===== src/rtl/tlc_phase_scheduler_if.sv =====
// Request/lamp bundle for tlc_phase_scheduler.
// Defining TLC_PED_EN adds the pedestrian PED request and WALK lamp.
interface tlc_phase_scheduler_if;
  logic       FM;
  logic       TEST;
  logic       REQ1;
  logic       REQ2;
  logic       GRN1;
  logic       YLW1;
  logic       RED1;
  logic       GRN2;
  logic       YLW2;
  logic       RED2;
  logic [2:0] PHASE;
`ifdef TLC_PED_EN
  logic       PED;
  logic       WALK;
`endif

  // master: intersection side (sensors, mode switches); slave: the scheduler
  modport master (
`ifdef TLC_PED_EN
    output PED,
    input  WALK,
`endif
    output FM, TEST, REQ1, REQ2,
    input  GRN1, YLW1, RED1, GRN2, YLW2, RED2, PHASE
  );

  modport slave (
`ifdef TLC_PED_EN
    input  PED,
    output WALK,
`endif
    input  FM, TEST, REQ1, REQ2,
    output GRN1, YLW1, RED1, GRN2, YLW2, RED2, PHASE
  );
endinterface


===== src/rtl/tlc_phase_scheduler.sv =====
// Two-road traffic-light phase scheduler: G -> Y -> all-red per road, min/max green arbitration.
// Optional pedestrian extension of the all-red phase is enabled with `define TLC_PED_EN.
module tlc_phase_scheduler #(
  parameter int CW       = 6,
  parameter int GMIN     = 8,
  parameter int GMAX     = 32,
  parameter int YLW_T    = 4,
  parameter int ALLRED_T = 2
`ifdef TLC_PED_EN
  ,
  parameter int PED_T    = 6
`endif
) (
  input  logic                  CK,
  input  logic                  CLR,
  tlc_phase_scheduler_if.slave  bus
);

  // Two extra bits so durations of 2^CW and all-red+walk sums fit
  localparam int DW = CW + 2;
  typedef logic [DW-1:0] dur_t;

  typedef enum logic [2:0] {
    G1  = 3'd0,
    Y1  = 3'd1,
    AR1 = 3'd2,
    G2  = 3'd3,
    Y2  = 3'd4,
    AR2 = 3'd5
  } state_t;

  state_t        state_reg, state_next;
  logic [CW-1:0] timer_reg, timer_next;
  logic          pend1_reg, pend1_next;
  logic          pend2_reg, pend2_next;
  logic [5:0]    lamp_reg, lamp_next;
  logic          state_change;

  dur_t gmin_eff, gmax_eff, ylw_eff, allred_eff, clear_eff, elapsed;

  function automatic dur_t eff_dur(input int d, input logic fm, input logic test);
    dur_t full;
    dur_t quarter;
    full    = dur_t'(d);
    quarter = full >> 2;
    if (test)
      eff_dur = dur_t'(1);
    else if (fm)
      eff_dur = (quarter == '0) ? dur_t'(1) : quarter;
    else
      eff_dur = full;
  endfunction

  // Lamp order {GRN1, YLW1, RED1, GRN2, YLW2, RED2}
  function automatic logic [5:0] lamps_of(input state_t s);
    case (s)
      G1:      lamps_of = 6'b100_001;
      Y1:      lamps_of = 6'b010_001;
      G2:      lamps_of = 6'b001_100;
      Y2:      lamps_of = 6'b001_010;
      default: lamps_of = 6'b001_001;
    endcase
  endfunction

  assign gmin_eff   = eff_dur(GMIN, bus.FM, bus.TEST);
  assign gmax_eff   = eff_dur(GMAX, bus.FM, bus.TEST);
  assign ylw_eff    = eff_dur(YLW_T, bus.FM, bus.TEST);
  assign allred_eff = eff_dur(ALLRED_T, bus.FM, bus.TEST);

  // Cycles spent in the state including this one; ">=" keeps a phase from
  // sticking if FM/TEST shorten the duration after the timer has passed it.
  assign elapsed = dur_t'(timer_reg) + dur_t'(1);

  always_comb begin
    state_next = state_reg;
    case (state_reg)
      G1: begin
        if (bus.TEST || (pend2_reg && (bus.REQ1 ? (elapsed >= gmax_eff)
                                                : (elapsed >= gmin_eff))))
          state_next = Y1;
      end
      Y1:  if (elapsed >= ylw_eff)   state_next = AR1;
      AR1: if (elapsed >= clear_eff) state_next = G2;
      G2: begin
        if (bus.TEST || (pend1_reg && (bus.REQ2 ? (elapsed >= gmax_eff)
                                                : (elapsed >= gmin_eff))))
          state_next = Y2;
      end
      Y2:  if (elapsed >= ylw_eff)   state_next = AR2;
      AR2: if (elapsed >= clear_eff) state_next = G1;
      default: state_next = AR2;
    endcase
  end

  assign state_change = (state_next != state_reg);

  always_comb begin
    timer_next = timer_reg;
    if (state_change)
      timer_next = '0;
    else if (timer_reg != '1)
      timer_next = timer_reg + CW'(1);

    // Entry into a green serves that road, so the clear beats a same-edge request
    pend1_next = (state_change && state_next == G1) ? 1'b0 : (pend1_reg | bus.REQ1);
    pend2_next = (state_change && state_next == G2) ? 1'b0 : (pend2_reg | bus.REQ2);
    lamp_next  = lamps_of(state_next);
  end

  always_ff @(posedge CK or posedge CLR) begin
    if (CLR) begin
      state_reg <= AR2;
      timer_reg <= '0;
      pend1_reg <= 1'b0;
      pend2_reg <= 1'b0;
      lamp_reg  <= 6'b001_001;
    end else begin
      state_reg <= state_next;
      timer_reg <= timer_next;
      pend1_reg <= pend1_next;
      pend2_reg <= pend2_next;
      lamp_reg  <= lamp_next;
    end
  end

`ifdef TLC_PED_EN
  logic ped_pend_reg, ped_pend_next;
  logic ped_ext_reg, ped_ext_next;
  logic walk_reg, walk_next;
  dur_t ped_eff;

  assign ped_eff   = eff_dur(PED_T, bus.FM, bus.TEST);
  assign clear_eff = allred_eff + (ped_ext_reg ? ped_eff : dur_t'(0));

  always_comb begin
    ped_ext_next = ped_ext_reg;
    // Extension is decided once, on entry into an all-red phase
    if (state_change)
      ped_ext_next = ped_pend_reg && (state_next == AR1 || state_next == AR2);
    walk_next     = ped_ext_next && (dur_t'(timer_next) >= allred_eff);
    ped_pend_next = (walk_next && !walk_reg) ? 1'b0 : (ped_pend_reg | bus.PED);
  end

  always_ff @(posedge CK or posedge CLR) begin
    if (CLR) begin
      ped_pend_reg <= 1'b0;
      ped_ext_reg  <= 1'b0;
      walk_reg     <= 1'b0;
    end else begin
      ped_pend_reg <= ped_pend_next;
      ped_ext_reg  <= ped_ext_next;
      walk_reg     <= walk_next;
    end
  end

  assign bus.WALK = walk_reg;
`else
  assign clear_eff = allred_eff;
`endif

  assign bus.PHASE = state_reg;
  assign {bus.GRN1, bus.YLW1, bus.RED1, bus.GRN2, bus.YLW2, bus.RED2} = lamp_reg;

endmodule


===== src/flat_wrapper.sv =====
// flat-port wrapper written by rule: the top's interface ports become plain ports
module tlc_phase_scheduler_flat 
#(
  parameter int CW       = 6,
  parameter int GMIN     = 8,
  parameter int GMAX     = 32,
  parameter int YLW_T    = 4,
  parameter int ALLRED_T = 2

)
  (CK, CLR, bus_FM, bus_TEST, bus_REQ1, bus_REQ2, bus_GRN1, bus_YLW1, bus_RED1, bus_GRN2, bus_YLW2, bus_RED2, bus_PHASE);
  tlc_phase_scheduler_if bus_i ();
  input  logic CK;
  input  logic CLR;
  input wire logic [$bits(bus_i.FM)-1:0] bus_FM;
  input wire logic [$bits(bus_i.TEST)-1:0] bus_TEST;
  input wire logic [$bits(bus_i.REQ1)-1:0] bus_REQ1;
  input wire logic [$bits(bus_i.REQ2)-1:0] bus_REQ2;
  output wire logic [$bits(bus_i.GRN1)-1:0] bus_GRN1;
  output wire logic [$bits(bus_i.YLW1)-1:0] bus_YLW1;
  output wire logic [$bits(bus_i.RED1)-1:0] bus_RED1;
  output wire logic [$bits(bus_i.GRN2)-1:0] bus_GRN2;
  output wire logic [$bits(bus_i.YLW2)-1:0] bus_YLW2;
  output wire logic [$bits(bus_i.RED2)-1:0] bus_RED2;
  output wire logic [$bits(bus_i.PHASE)-1:0] bus_PHASE;
  assign bus_i.FM = bus_FM;
  assign bus_i.TEST = bus_TEST;
  assign bus_i.REQ1 = bus_REQ1;
  assign bus_i.REQ2 = bus_REQ2;
  assign bus_GRN1 = bus_i.GRN1;
  assign bus_YLW1 = bus_i.YLW1;
  assign bus_RED1 = bus_i.RED1;
  assign bus_GRN2 = bus_i.GRN2;
  assign bus_YLW2 = bus_i.YLW2;
  assign bus_RED2 = bus_i.RED2;
  assign bus_PHASE = bus_i.PHASE;
  tlc_phase_scheduler #(.CW(CW), .GMIN(GMIN), .GMAX(GMAX), .YLW_T(YLW_T), .ALLRED_T(ALLRED_T)) u_core (.CK(CK), .CLR(CLR), .bus(bus_i));
endmodule

===== config.mk =====
export PLATFORM = ihp-sg13g2
export DESIGN_NAME = tlc_phase_scheduler_flat
export DESIGN_NICKNAME = d
export VERILOG_FILES = /design/src/rtl/tlc_phase_scheduler_if.sv /design/src/rtl/tlc_phase_scheduler.sv /design/src/flat_wrapper.sv
export SDC_FILE = /design/constraint.sdc
export NUM_CORES = 1
export LEC_CHECK = 0
export ABC_AREA = 1
export BUFFER_PORTS_ARGS = -buffer_cell sg13g2_buf_2
export CELL_PAD_IN_SITES_DETAIL_PLACEMENT = 1
export CELL_PAD_IN_SITES_GLOBAL_PLACEMENT = 2
export CORE_MARGIN = 20
export CORE_UTILIZATION = 38
export CTS_CLUSTER_SIZE = 7
export DETAILED_ROUTE_END_ITERATION = 8
export GPL_TIMING_DRIVEN = 1
export HOLD_SLACK_MARGIN = 0.1
export PLACE_DENSITY = 0.87
export SYNTH_ARGS = -nofsm -noshare
export SYNTH_HDL_FRONTEND = slang
export SYNTH_SLANG_ARGS = --single-unit

===== constraint.sdc =====
create_clock -name CK -period 2.8 [get_ports CK]
set_clock_uncertainty 0.1 [all_clocks]
set_input_delay 0.84 -clock CK [delete_from_list [all_inputs] [get_ports CK]]
set_output_delay 0.84 -clock CK [all_outputs]
set_load 0.03 [all_outputs]

==> qor.json, run 1 <==
{
  "cts_tree": {"value": "done"},
  "holdCritStartpoint": {"value": "u_core.pend2_reg$_DFF_PP0_"},
  "globalRouteTotalUtil": {"value": 0.0412},
  "layout_min_cycle_time": {"value": 2.02, "unit": "ns"},
  "most_area_consuming_cells_after_synthesis": {"value": "sg13g2_dfrbpq_1 49%, sg13g2_inv_1 7.1%, sg13g2_nand2_1 6.4%, sg13g2_nand3_1 5.9%, sg13g2_nand2_2 5.1%"},
  "grt_antenna_before_repair": {"value": 0},
  "antenna_violating_nets_post_route": {"value": 0},
  "place_hpwl": {"value": 2500, "unit": "um"},
  "firstDrtPassIters": {"value": 4},
  "yosysWarnings": {"value": 1},
  "clock_tree.buffer_depth": {"value": 2},
  "place_area": {"value": 1840, "unit": "um2"},
  "utilization": {"value": 0.475},
  "timing.setup.tns": {"value": 0, "unit": "ns"},
  "finalCritPeriodShare": {"value": 0.722},
  "critical_path.top_delay_family": {"value": "simple AND/OR/NAND/NOR gates"},
  "clkSinkCount": {"value": 17},
  "top_cell_type_s_share_of_synthesized_area": {"value": 0.490},
  "seq_area_frac_synth": {"value": 0.490},
  "worst-r2r-setup-slack": {"value": 1.20, "unit": "ns"},
  "initial_core_utilization": {"value": 0.424},
  "cp-start-kind": {"value": "input pin"},
  "max_freq": {"value": 0.495, "unit": "GHz"},
  "critical-path-slowest-cell": {"value": "sg13g2_nand3_1"},
  "report.final.slew_viol_count": {"value": 0},
  "crit_chain": {"value": "buf_2 > inv_1 > nand3_1 > nand2_1 > nand2_2 > nor2_1 > nor2_1 > nand2_1 > nand2_1 > a21oi_2 > nand2_2 > nand2_2 > nand3_1 > nor2b_1"},
  "max_slew_margin": {"value": 0.897},
  "design.final.nets": {"value": 150},
  "design.core.area": {"value": 4010, "unit": "um2"},
  "hold-path-endpoint": {"value": "u_core.pend2_reg$_DFF_PP0_"},
  "grt_setup_unrepaired": {"value": "no"},
  "critical_path_required": {"value": 2.76, "unit": "ns"},
  "vias_per_cell": {"value": 5.47},
  "synthesis.area": {"value": 1700, "unit": "um2"},
  "timing.max_cap.violations": {"value": 0},
  "cts_hold_buf": {"value": 0},
  "grt.overflow.total": {"value": 0},
  "number_of_hold_violations_in_the_final_report": {"value": 0},
  "post_cts_resized": {"value": 0},
  "yosys_most_used_dff": {"value": "sg13g2_dfrbpq_1"},
  "setup-violations-final": {"value": 0},
  "postSynthRegisterBits": {"value": 17},
  "critPathBufInv": {"value": 2},
  "numCtsBuffers": {"value": 5},
  "gr_layer_usage_metal3": {"value": 0.0646},
  "run_status": {"value": "complete, no violations"},
  "post-synth-top-area-cell": {"value": "sg13g2_dfrbpq_1"},
  "pwr_density_cell": {"value": 466, "unit": "nW/um2"},
  "highest_fanout_seen_on_the_critical_path": {"value": 6},
  "dieArea": {"value": 11400, "unit": "um2"},
  "fanout_violations": {"value": 0},
  "clock_latency": {"value": 0.19, "unit": "ns"},
  "synthesis.area_per_instance": {"value": 14.0, "unit": "um2"},
  "wire_per_inst": {"value": 20.8, "unit": "um"},
  "metal4_usage": {"value": 0},
  "post-route-drc-count": {"value": 0},
  "grt_pass1_wl": {"value": 5000, "unit": "um"},
  "worst-slew-pin-transition": {"value": 0.257, "unit": "ns"},
  "r2r_cells": {"value": 14},
  "synth_cells": {"value": 121},
  "grt_busiest_layer": {"value": "Metal2"},
  "final_layout_size_suffix_gt1_frac": {"value": 0.262},
  "worstReg2RegEnd": {"value": "u_core.timer_reg[1]$_DFFE_PP0P_"},
  "r2r_start": {"value": "u_core.timer_reg[1]$_DFFE_PP0P_"},
  "synth_cell_types": {"value": 21},
  "use_metal2": {"value": 0.105},
  "vias": {"value": 793},
  "dr.first_iter.drc_count": {"value": 25},
  "grt_max_degree": {"value": 9},
  "synthTopCellsByCount": {"value": "22 x sg13g2_inv_1, 17 x sg13g2_dfrbpq_1, 15 x sg13g2_nand2_1, 12 x sg13g2_nor2_1, 11 x sg13g2_nand3_1"},
  "io-pin-count": {"value": 15},
  "critical_path_class": {"value": "in -> reg"},
  "critical_path_arrival": {"value": 1.98, "unit": "ns"},
  "floorplan.tapcells": {"value": 0},
  "die-height": {"value": 107, "unit": "um"},
  "port_buffer_cells": {"value": 14},
  "cts_max_level": {"value": 2},
  "hp-class": {"value": "reg -> reg"},
  "final_design_area_no_fill": {"value": 1900, "unit": "um2"},
  "chipWidth": {"value": 107, "unit": "um"},
  "worst_hold_slack": {"value": 0.207, "unit": "ns"},
  "timing.hold.worst_path_depth": {"value": 2},
  "clock_slew_seen_by_the_registers_of_the_worst_setup_and_hold_paths": {"value": 0.06, "unit": "ns"},
  "num_rows": {"value": 16},
  "globalplace.congestion": {"value": 0.469},
  "layout-area-overhead-vs-synth": {"value": 12.0, "unit": "%"},
  "synth.net_count": {"value": 127},
  "critical_path.endpoint_type": {"value": "flop"},
  "layout.filler_cells": {"value": 297},
  "num_antenna_cells": {"value": 0},
  "worst_ir_drop_vdd": {"value": 3.74, "unit": "mV"},
  "vias_in_the_first_global_route": {"value": 884},
  "power.leakage": {"value": 0.125, "unit": "uW"},
  "ctsRootBufferMaster": {"value": "sg13g2_buf_2"},
  "wirelength": {"value": 3010, "unit": "um"},
  "post_cts.repair.setup_buffers": {"value": 0},
  "power.total": {"value": 886, "unit": "uW"},
  "max_stage_delay": {"value": 0.19, "unit": "ns"},
  "synth.most_common_cell": {"value": "sg13g2_inv_1"}
}
metrics by stage:
step	instances	worst slack (ns)
6_report	145	0.780
5_1_grt	145	0.608
4_1_cts	145	0.774
3_5_place_dp	137	0.578
3_3_place_gp	137	0.617
2_1_floorplan	121	0.885
cell usage in the layout (no fill, tap or decap):
master,synthesis,routed
sg13g2_nand3_1,11,11
sg13g2_a21o_1,1,1
sg13g2_nand2b_1,2,2
sg13g2_nand3b_1,1,1
sg13g2_nand2_1,15,15
sg13g2_inv_4,1,1
sg13g2_nor3_1,4,4
sg13g2_dfrbpq_1,17,17
sg13g2_buf_1,0,2
sg13g2_o21ai_1,1,1
sg13g2_nand4_1,2,2
sg13g2_buf_2,0,19
sg13g2_nor2b_1,8,8
sg13g2_nand2_2,8,8
sg13g2_nor2_2,4,4
sg13g2_xnor2_1,1,1
sg13g2_inv_2,3,3
sg13g2_nor2b_2,1,1
sg13g2_a21oi_1,5,5
sg13g2_nor3_2,1,1
sg13g2_nor2_1,12,12
sg13g2_inv_1,22,25
sg13g2_a21oi_2,1,1
how the worst max path moves through the flow:
stage          startpoint                              end  slack [ns]  cells after the start
5_1_grt          bus_TEST  u_core.timer_reg[1]$_DFFE_PP0P_        0.61                     11
3_5_place_dp     bus_TEST  u_core.timer_reg[1]$_DFFE_PP0P_        0.58                     14
3_3_place_gp     bus_TEST  u_core.timer_reg[5]$_DFFE_PP0P_        0.62                     14
2_1_floorplan    bus_TEST  u_core.timer_reg[0]$_DFFE_PP0P_        0.89                     13
4_1_cts          bus_TEST  u_core.timer_reg[1]$_DFFE_PP0P_        0.77                     14
6_report         bus_TEST  u_core.timer_reg[1]$_DFFE_PP0P_        0.78                     14
cells by family after synthesis:
| group | synth area share |
|---|---|
| buf+inv | 0.0897 |
| xor+xnor | 0.00855 |
| compound gates | 0.0481 |
| flops | 0.490 |
| simple gates | 0.363 |
cell type report:
class | instances | area [um2] | share of cell area
multi-input combinational | 78 | 713 | 0.375
sequential | 17 | 833 | 0.438
clock buffer | 5 | 45.4 | 0.0239
timing repair buffer | 16 | 142 | 0.0744
inverter | 26 | 152 | 0.0802
clock inverter | 3 | 16.3 | 0.00859
per-layer routing:
layer / vias up / share of wire / routed length (um)
Metal5: - / 0 / 0
Metal4: 0 / 0.0080 / 24
Metal3: 8 / 0.43 / 1300
Metal2: 353 / 0.56 / 1690
Metal1: 432 / - / -
worst register-to-register path, stage delays in order (launching register included):
cell and delay [ns]:
sg13g2_dfrbpq_1 0.24, sg13g2_nand2_2 0.08, sg13g2_nor2_2 0.10, sg13g2_nand2_2 0.07, sg13g2_nor2_2 0.08, sg13g2_nor2_2 0.06
sg13g2_nand3_1 0.06, sg13g2_nand2_2 0.06, sg13g2_nand3_1 0.06, sg13g2_nand2_2 0.07, sg13g2_nor2b_2 0.08, sg13g2_nand2_2 0.07
sg13g2_nand2_2 0.03, sg13g2_nand3_1 0.19, sg13g2_nor2b_1 0.11
power breakdown:
| part | total, uW | switching [uW] | internal, uW |
|---|---|---|---|
| sequential | 469 | 27.8 | 441 |
| combinational | 321 | 206 | 115 |
| clock | 96.0 | 57.2 | 38.7 |
(Power assumes the default switching activity.)
==> inputs of run 2 (changes only) <==
Settings changed: ABC_AREA 1 to 0, CORE_ASPECT_RATIO set to 1.4, CORE_UTILIZATION 38 to 33, PLACE_DENSITY 0.87 to 0.77.
Clock period 2.8 ns to 1.8 ns, I/O delays scaled along.
==> run 2 against run 1 <==
Against the previous run: critical path depth down 6; critical endpoint is now u_core.timer_reg[5]$_DFFE_PP0P_; via count up 27%; largest power group unchanged; die area up 19%; non-clock buffer count up 19.
==> qor.json, run 2 <==
{
  "post-synth-top-area-cell": {"value": "sg13g2_dfrbpq_1"},
  "critical-path-slowest-cell": {"value": "sg13g2_a221oi_1"},
  "dr_wl_metal3": {"value": 1240, "unit": "um"},
  "post-place-ws": {"value": -0.162, "unit": "ns"},
  "synth_cell_types": {"value": 29},
  "post-route-drc-count": {"value": 0},
  "port_buffer_cells": {"value": 14},
  "wire_per_inst": {"value": 24.7, "unit": "um"},
  "route.layer.metal2.wl": {"value": 2690, "unit": "um"},
  "synth.most_common_cell": {"value": "sg13g2_dfrbpq_1"},
  "post_cts_resized": {"value": 0},
  "synthesis.area_per_instance": {"value": 15.1, "unit": "um2"},
  "cts_hold_buf": {"value": 0},
  "design.core.area": {"value": 5590, "unit": "um2"},
  "firstDrtPassIters": {"value": 4},
  "max_freq": {"value": 0.583, "unit": "GHz"},
  "globalplace.congestion": {"value": 0.465},
  "r2r_cells": {"value": 8},
  "cts_tree": {"value": "done"},
  "finalCritPeriodShare": {"value": 0.952},
  "final_cell_mix": {"value": "19 x sg13g2_buf_1, 17 x sg13g2_dfrbpq_1, 15 x sg13g2_buf_2"},
  "chipWidth": {"value": 104, "unit": "um"},
  "run_status": {"value": "complete, no violations"},
  "ctsRootBufferMaster": {"value": "sg13g2_buf_4"},
  "critical_path_arrival": {"value": 1.68, "unit": "ns"},
  "grt.overflow.total": {"value": 0},
  "metal4_length": {"value": 125, "unit": "um"},
  "layout-area-overhead-vs-synth": {"value": 17.2, "unit": "%"},
  "antenna_violating_nets_post_route": {"value": 0},
  "number_of_hold_violations_in_the_final_report": {"value": 0},
  "cp-start-kind": {"value": "input pin"},
  "critical_path_class": {"value": "in -> reg"},
  "highest_fanout_seen_on_the_critical_path": {"value": 7},
  "most_area_consuming_cells_after_synthesis": {"value": "sg13g2_dfrbpq_1 43%, sg13g2_mux2_1 5.7%, sg13g2_a21oi_1 5.2%, sg13g2_nor2_1 4.9%, sg13g2_nor3_1 4.7%"},
  "final_setup_slack_of_the_worst_path": {"value": 0.0857, "unit": "ns"},
  "synthesis.area": {"value": 1920, "unit": "um2"},
  "floorplan.tapcells": {"value": 0},
  "final_layout_size_suffix_gt1_frac": {"value": 0.159},
  "post_cts.repair.setup_buffers": {"value": 0},
  "yosys_most_used_dff": {"value": "sg13g2_dfrbpq_1"},
  "clock_latency": {"value": 0.18, "unit": "ns"},
  "critical_path.endpoint_type": {"value": "flop"},
  "report.final.slew_viol_count": {"value": 0},
  "max_stage_delay": {"value": 0.21, "unit": "ns"},
  "worst_ir_drop_vdd": {"value": 4.48, "unit": "mV"},
  "synth_cells": {"value": 127},
  "worstReg2RegEnd": {"value": "u_core.timer_reg[5]$_DFFE_PP0P_"},
  "fanout_violations": {"value": 0},
  "dr.first_iter.drc_count": {"value": 48},
  "num_rows": {"value": 23},
  "holdCritStartpoint": {"value": "u_core.pend2_reg$_DFF_PP0_"},
  "layout_min_cycle_time": {"value": 1.71, "unit": "ns"},
  "worst-slew-pin-transition": {"value": 0.279, "unit": "ns"},
  "postSynthRegisterBits": {"value": 17},
  "seq_area_frac_synth": {"value": 0.433},
  "top_cell_type_s_share_of_synthesized_area": {"value": 0.433},
  "worst-r2r-setup-slack": {"value": 0.21, "unit": "ns"},
  "wirelength": {"value": 4050, "unit": "um"},
  "hp-class": {"value": "reg -> reg"},
  "numCtsBuffers": {"value": 5},
  "num_antenna_cells": {"value": 0},
  "place_hpwl": {"value": 3340, "unit": "um"},
  "clock_tree.buffer_depth": {"value": 2},
  "synth.net_count": {"value": 133},
  "critical_path_required": {"value": 1.77, "unit": "ns"},
  "layout_commonest_cell": {"value": "sg13g2_buf_1"},
  "pwr_density_cell": {"value": 713, "unit": "nW/um2"},
  "dieArea": {"value": 13600, "unit": "um2"},
  "crit_chain": {"value": "buf_2 > a21o_1 > a221oi_1 > or2_1 > nand4_1 > nor4_2 > buf_8 > mux2_1"},
  "hold-path-endpoint": {"value": "u_core.pend2_reg$_DFF_PP0_"},
  "power.leakage": {"value": 0.200, "unit": "uW"},
  "io-pin-count": {"value": 15},
  "timing.hold.worst_path_depth": {"value": 2},
  "grt_pass1_wl": {"value": 6470, "unit": "um"},
  "grt_max_degree": {"value": 9},
  "utilization": {"value": 0.403},
  "max_slew_margin": {"value": 0.889},
  "vias": {"value": 1004},
  "clock_slew_seen_by_the_registers_of_the_worst_setup_and_hold_paths": {"value": 0.04, "unit": "ns"},
  "yosysWarnings": {"value": 1},
  "die-height": {"value": 130, "unit": "um"},
  "timing.setup.tns": {"value": 0, "unit": "ns"},
  "vias_in_the_first_global_route": {"value": 1010},
  "cts_max_level": {"value": 2},
  "setup-violations-final": {"value": 0},
  "synthTopCellsByCount": {"value": "17 x sg13g2_dfrbpq_1, 13 x sg13g2_nor2_1, 11 x sg13g2_a21oi_1, 11 x sg13g2_inv_1"},
  "r2r_start": {"value": "u_core.timer_reg[4]$_DFFE_PP0P_"},
  "globalRouteTotalUtil": {"value": 0.0433},
  "clkSinkCount": {"value": 17},
  "grt_antenna_before_repair": {"value": 0},
  "timing.max_cap.violations": {"value": 0},
  "vias_per_cell": {"value": 6.12},
  "initial_core_utilization": {"value": 0.344},
  "design.final.nets": {"value": 169}
}
[run 2: cell types whose count changed after synthesis, sizes merged, moves of 5 or more]
cell   change
nor3       +5
a21oi      +5
nor2b      -7
nand2     -19
o21ai      +9
inv       -15
mux2       +6
buf        +6
nand3      -7
or2        +5
[run 2: cell type report]
class                           count  area [um2]
Fill cell                         426        3340
Multi-Input combinational cell     93         973
Sequential cell                    17         833
Timing Repair Buffer               35         298
Clock buffer                        5        72.6
Inverter                           11        59.9
Clock inverter                      3        16.3
[run 2: worst max-delay path by stage]
| stage | start | endpoint | slack [ns] |
|---|---|---|---|
| 2_1_floorplan | bus_TEST | u_core.timer_reg[0]$_DFFE_PP0P_ | -0.14 |
| 3_3_place_gp | bus_FM | u_core.timer_reg[1]$_DFFE_PP0P_ | -0.11 |
| 3_5_place_dp | bus_FM | u_core.timer_reg[5]$_DFFE_PP0P_ | -0.16 |
| 4_1_cts | bus_FM | u_core.timer_reg[5]$_DFFE_PP0P_ | 0.02 |
| 5_1_grt | bus_FM | u_core.timer_reg[5]$_DFFE_PP0P_ | -0.02 |
| 6_report | bus_FM | u_core.timer_reg[5]$_DFFE_PP0P_ | 0.09 |
[run 2: layer usage]
| metal | GRT usage | share of wire | up-vias |
|---|---|---|---|
| Metal3 | 0.0505 | 0.31 | 30 |
| Metal1 | - | - | 536 |
| Metal2 | 0.132 | 0.66 | 438 |
| Metal4 | 0.000706 | 0.031 | 0 |
| Metal5 | 0 | 0 | - |
[run 2: cell families after synthesis]
logic type / after synthesis / synth area share
and+or+nand+nor: 60 / 0.305
muxes: 6 / 0.0567
AOI/OAI and AO/OA: 26 / 0.131
xor gates and xnor gates: 1 / 0.00755
buffers and inverters: 17 / 0.0661
DFF: 17 / 0.433
[run 2: power breakdown]
group          internal (uW)  switching [uW]
clock network            107            86.1
registers                681            60.1
logic                    293             378
total                   1080             525
[run 2: worst max-delay path: cells and delay by family]
kind	cells	cell delay [ns]
AOI/OAI and AO/OA	2	0.33
buffers and inverters	2	0.21
muxes	1	0.16
and+or+nand+nor	3	0.44
[run 2: stage by stage]
stage               instance area, um2  cells  power [uW]  hold slack, ns
finish                            2250    164        1610           0.213
global route                      2250    164        1690           0.242
CTS                               2240    163        1620           0.215
detailed placement                2160    155        1420           0.204
global placement                  2160    155        1410           0.203
floorplan                         1950    127        1190           0.181
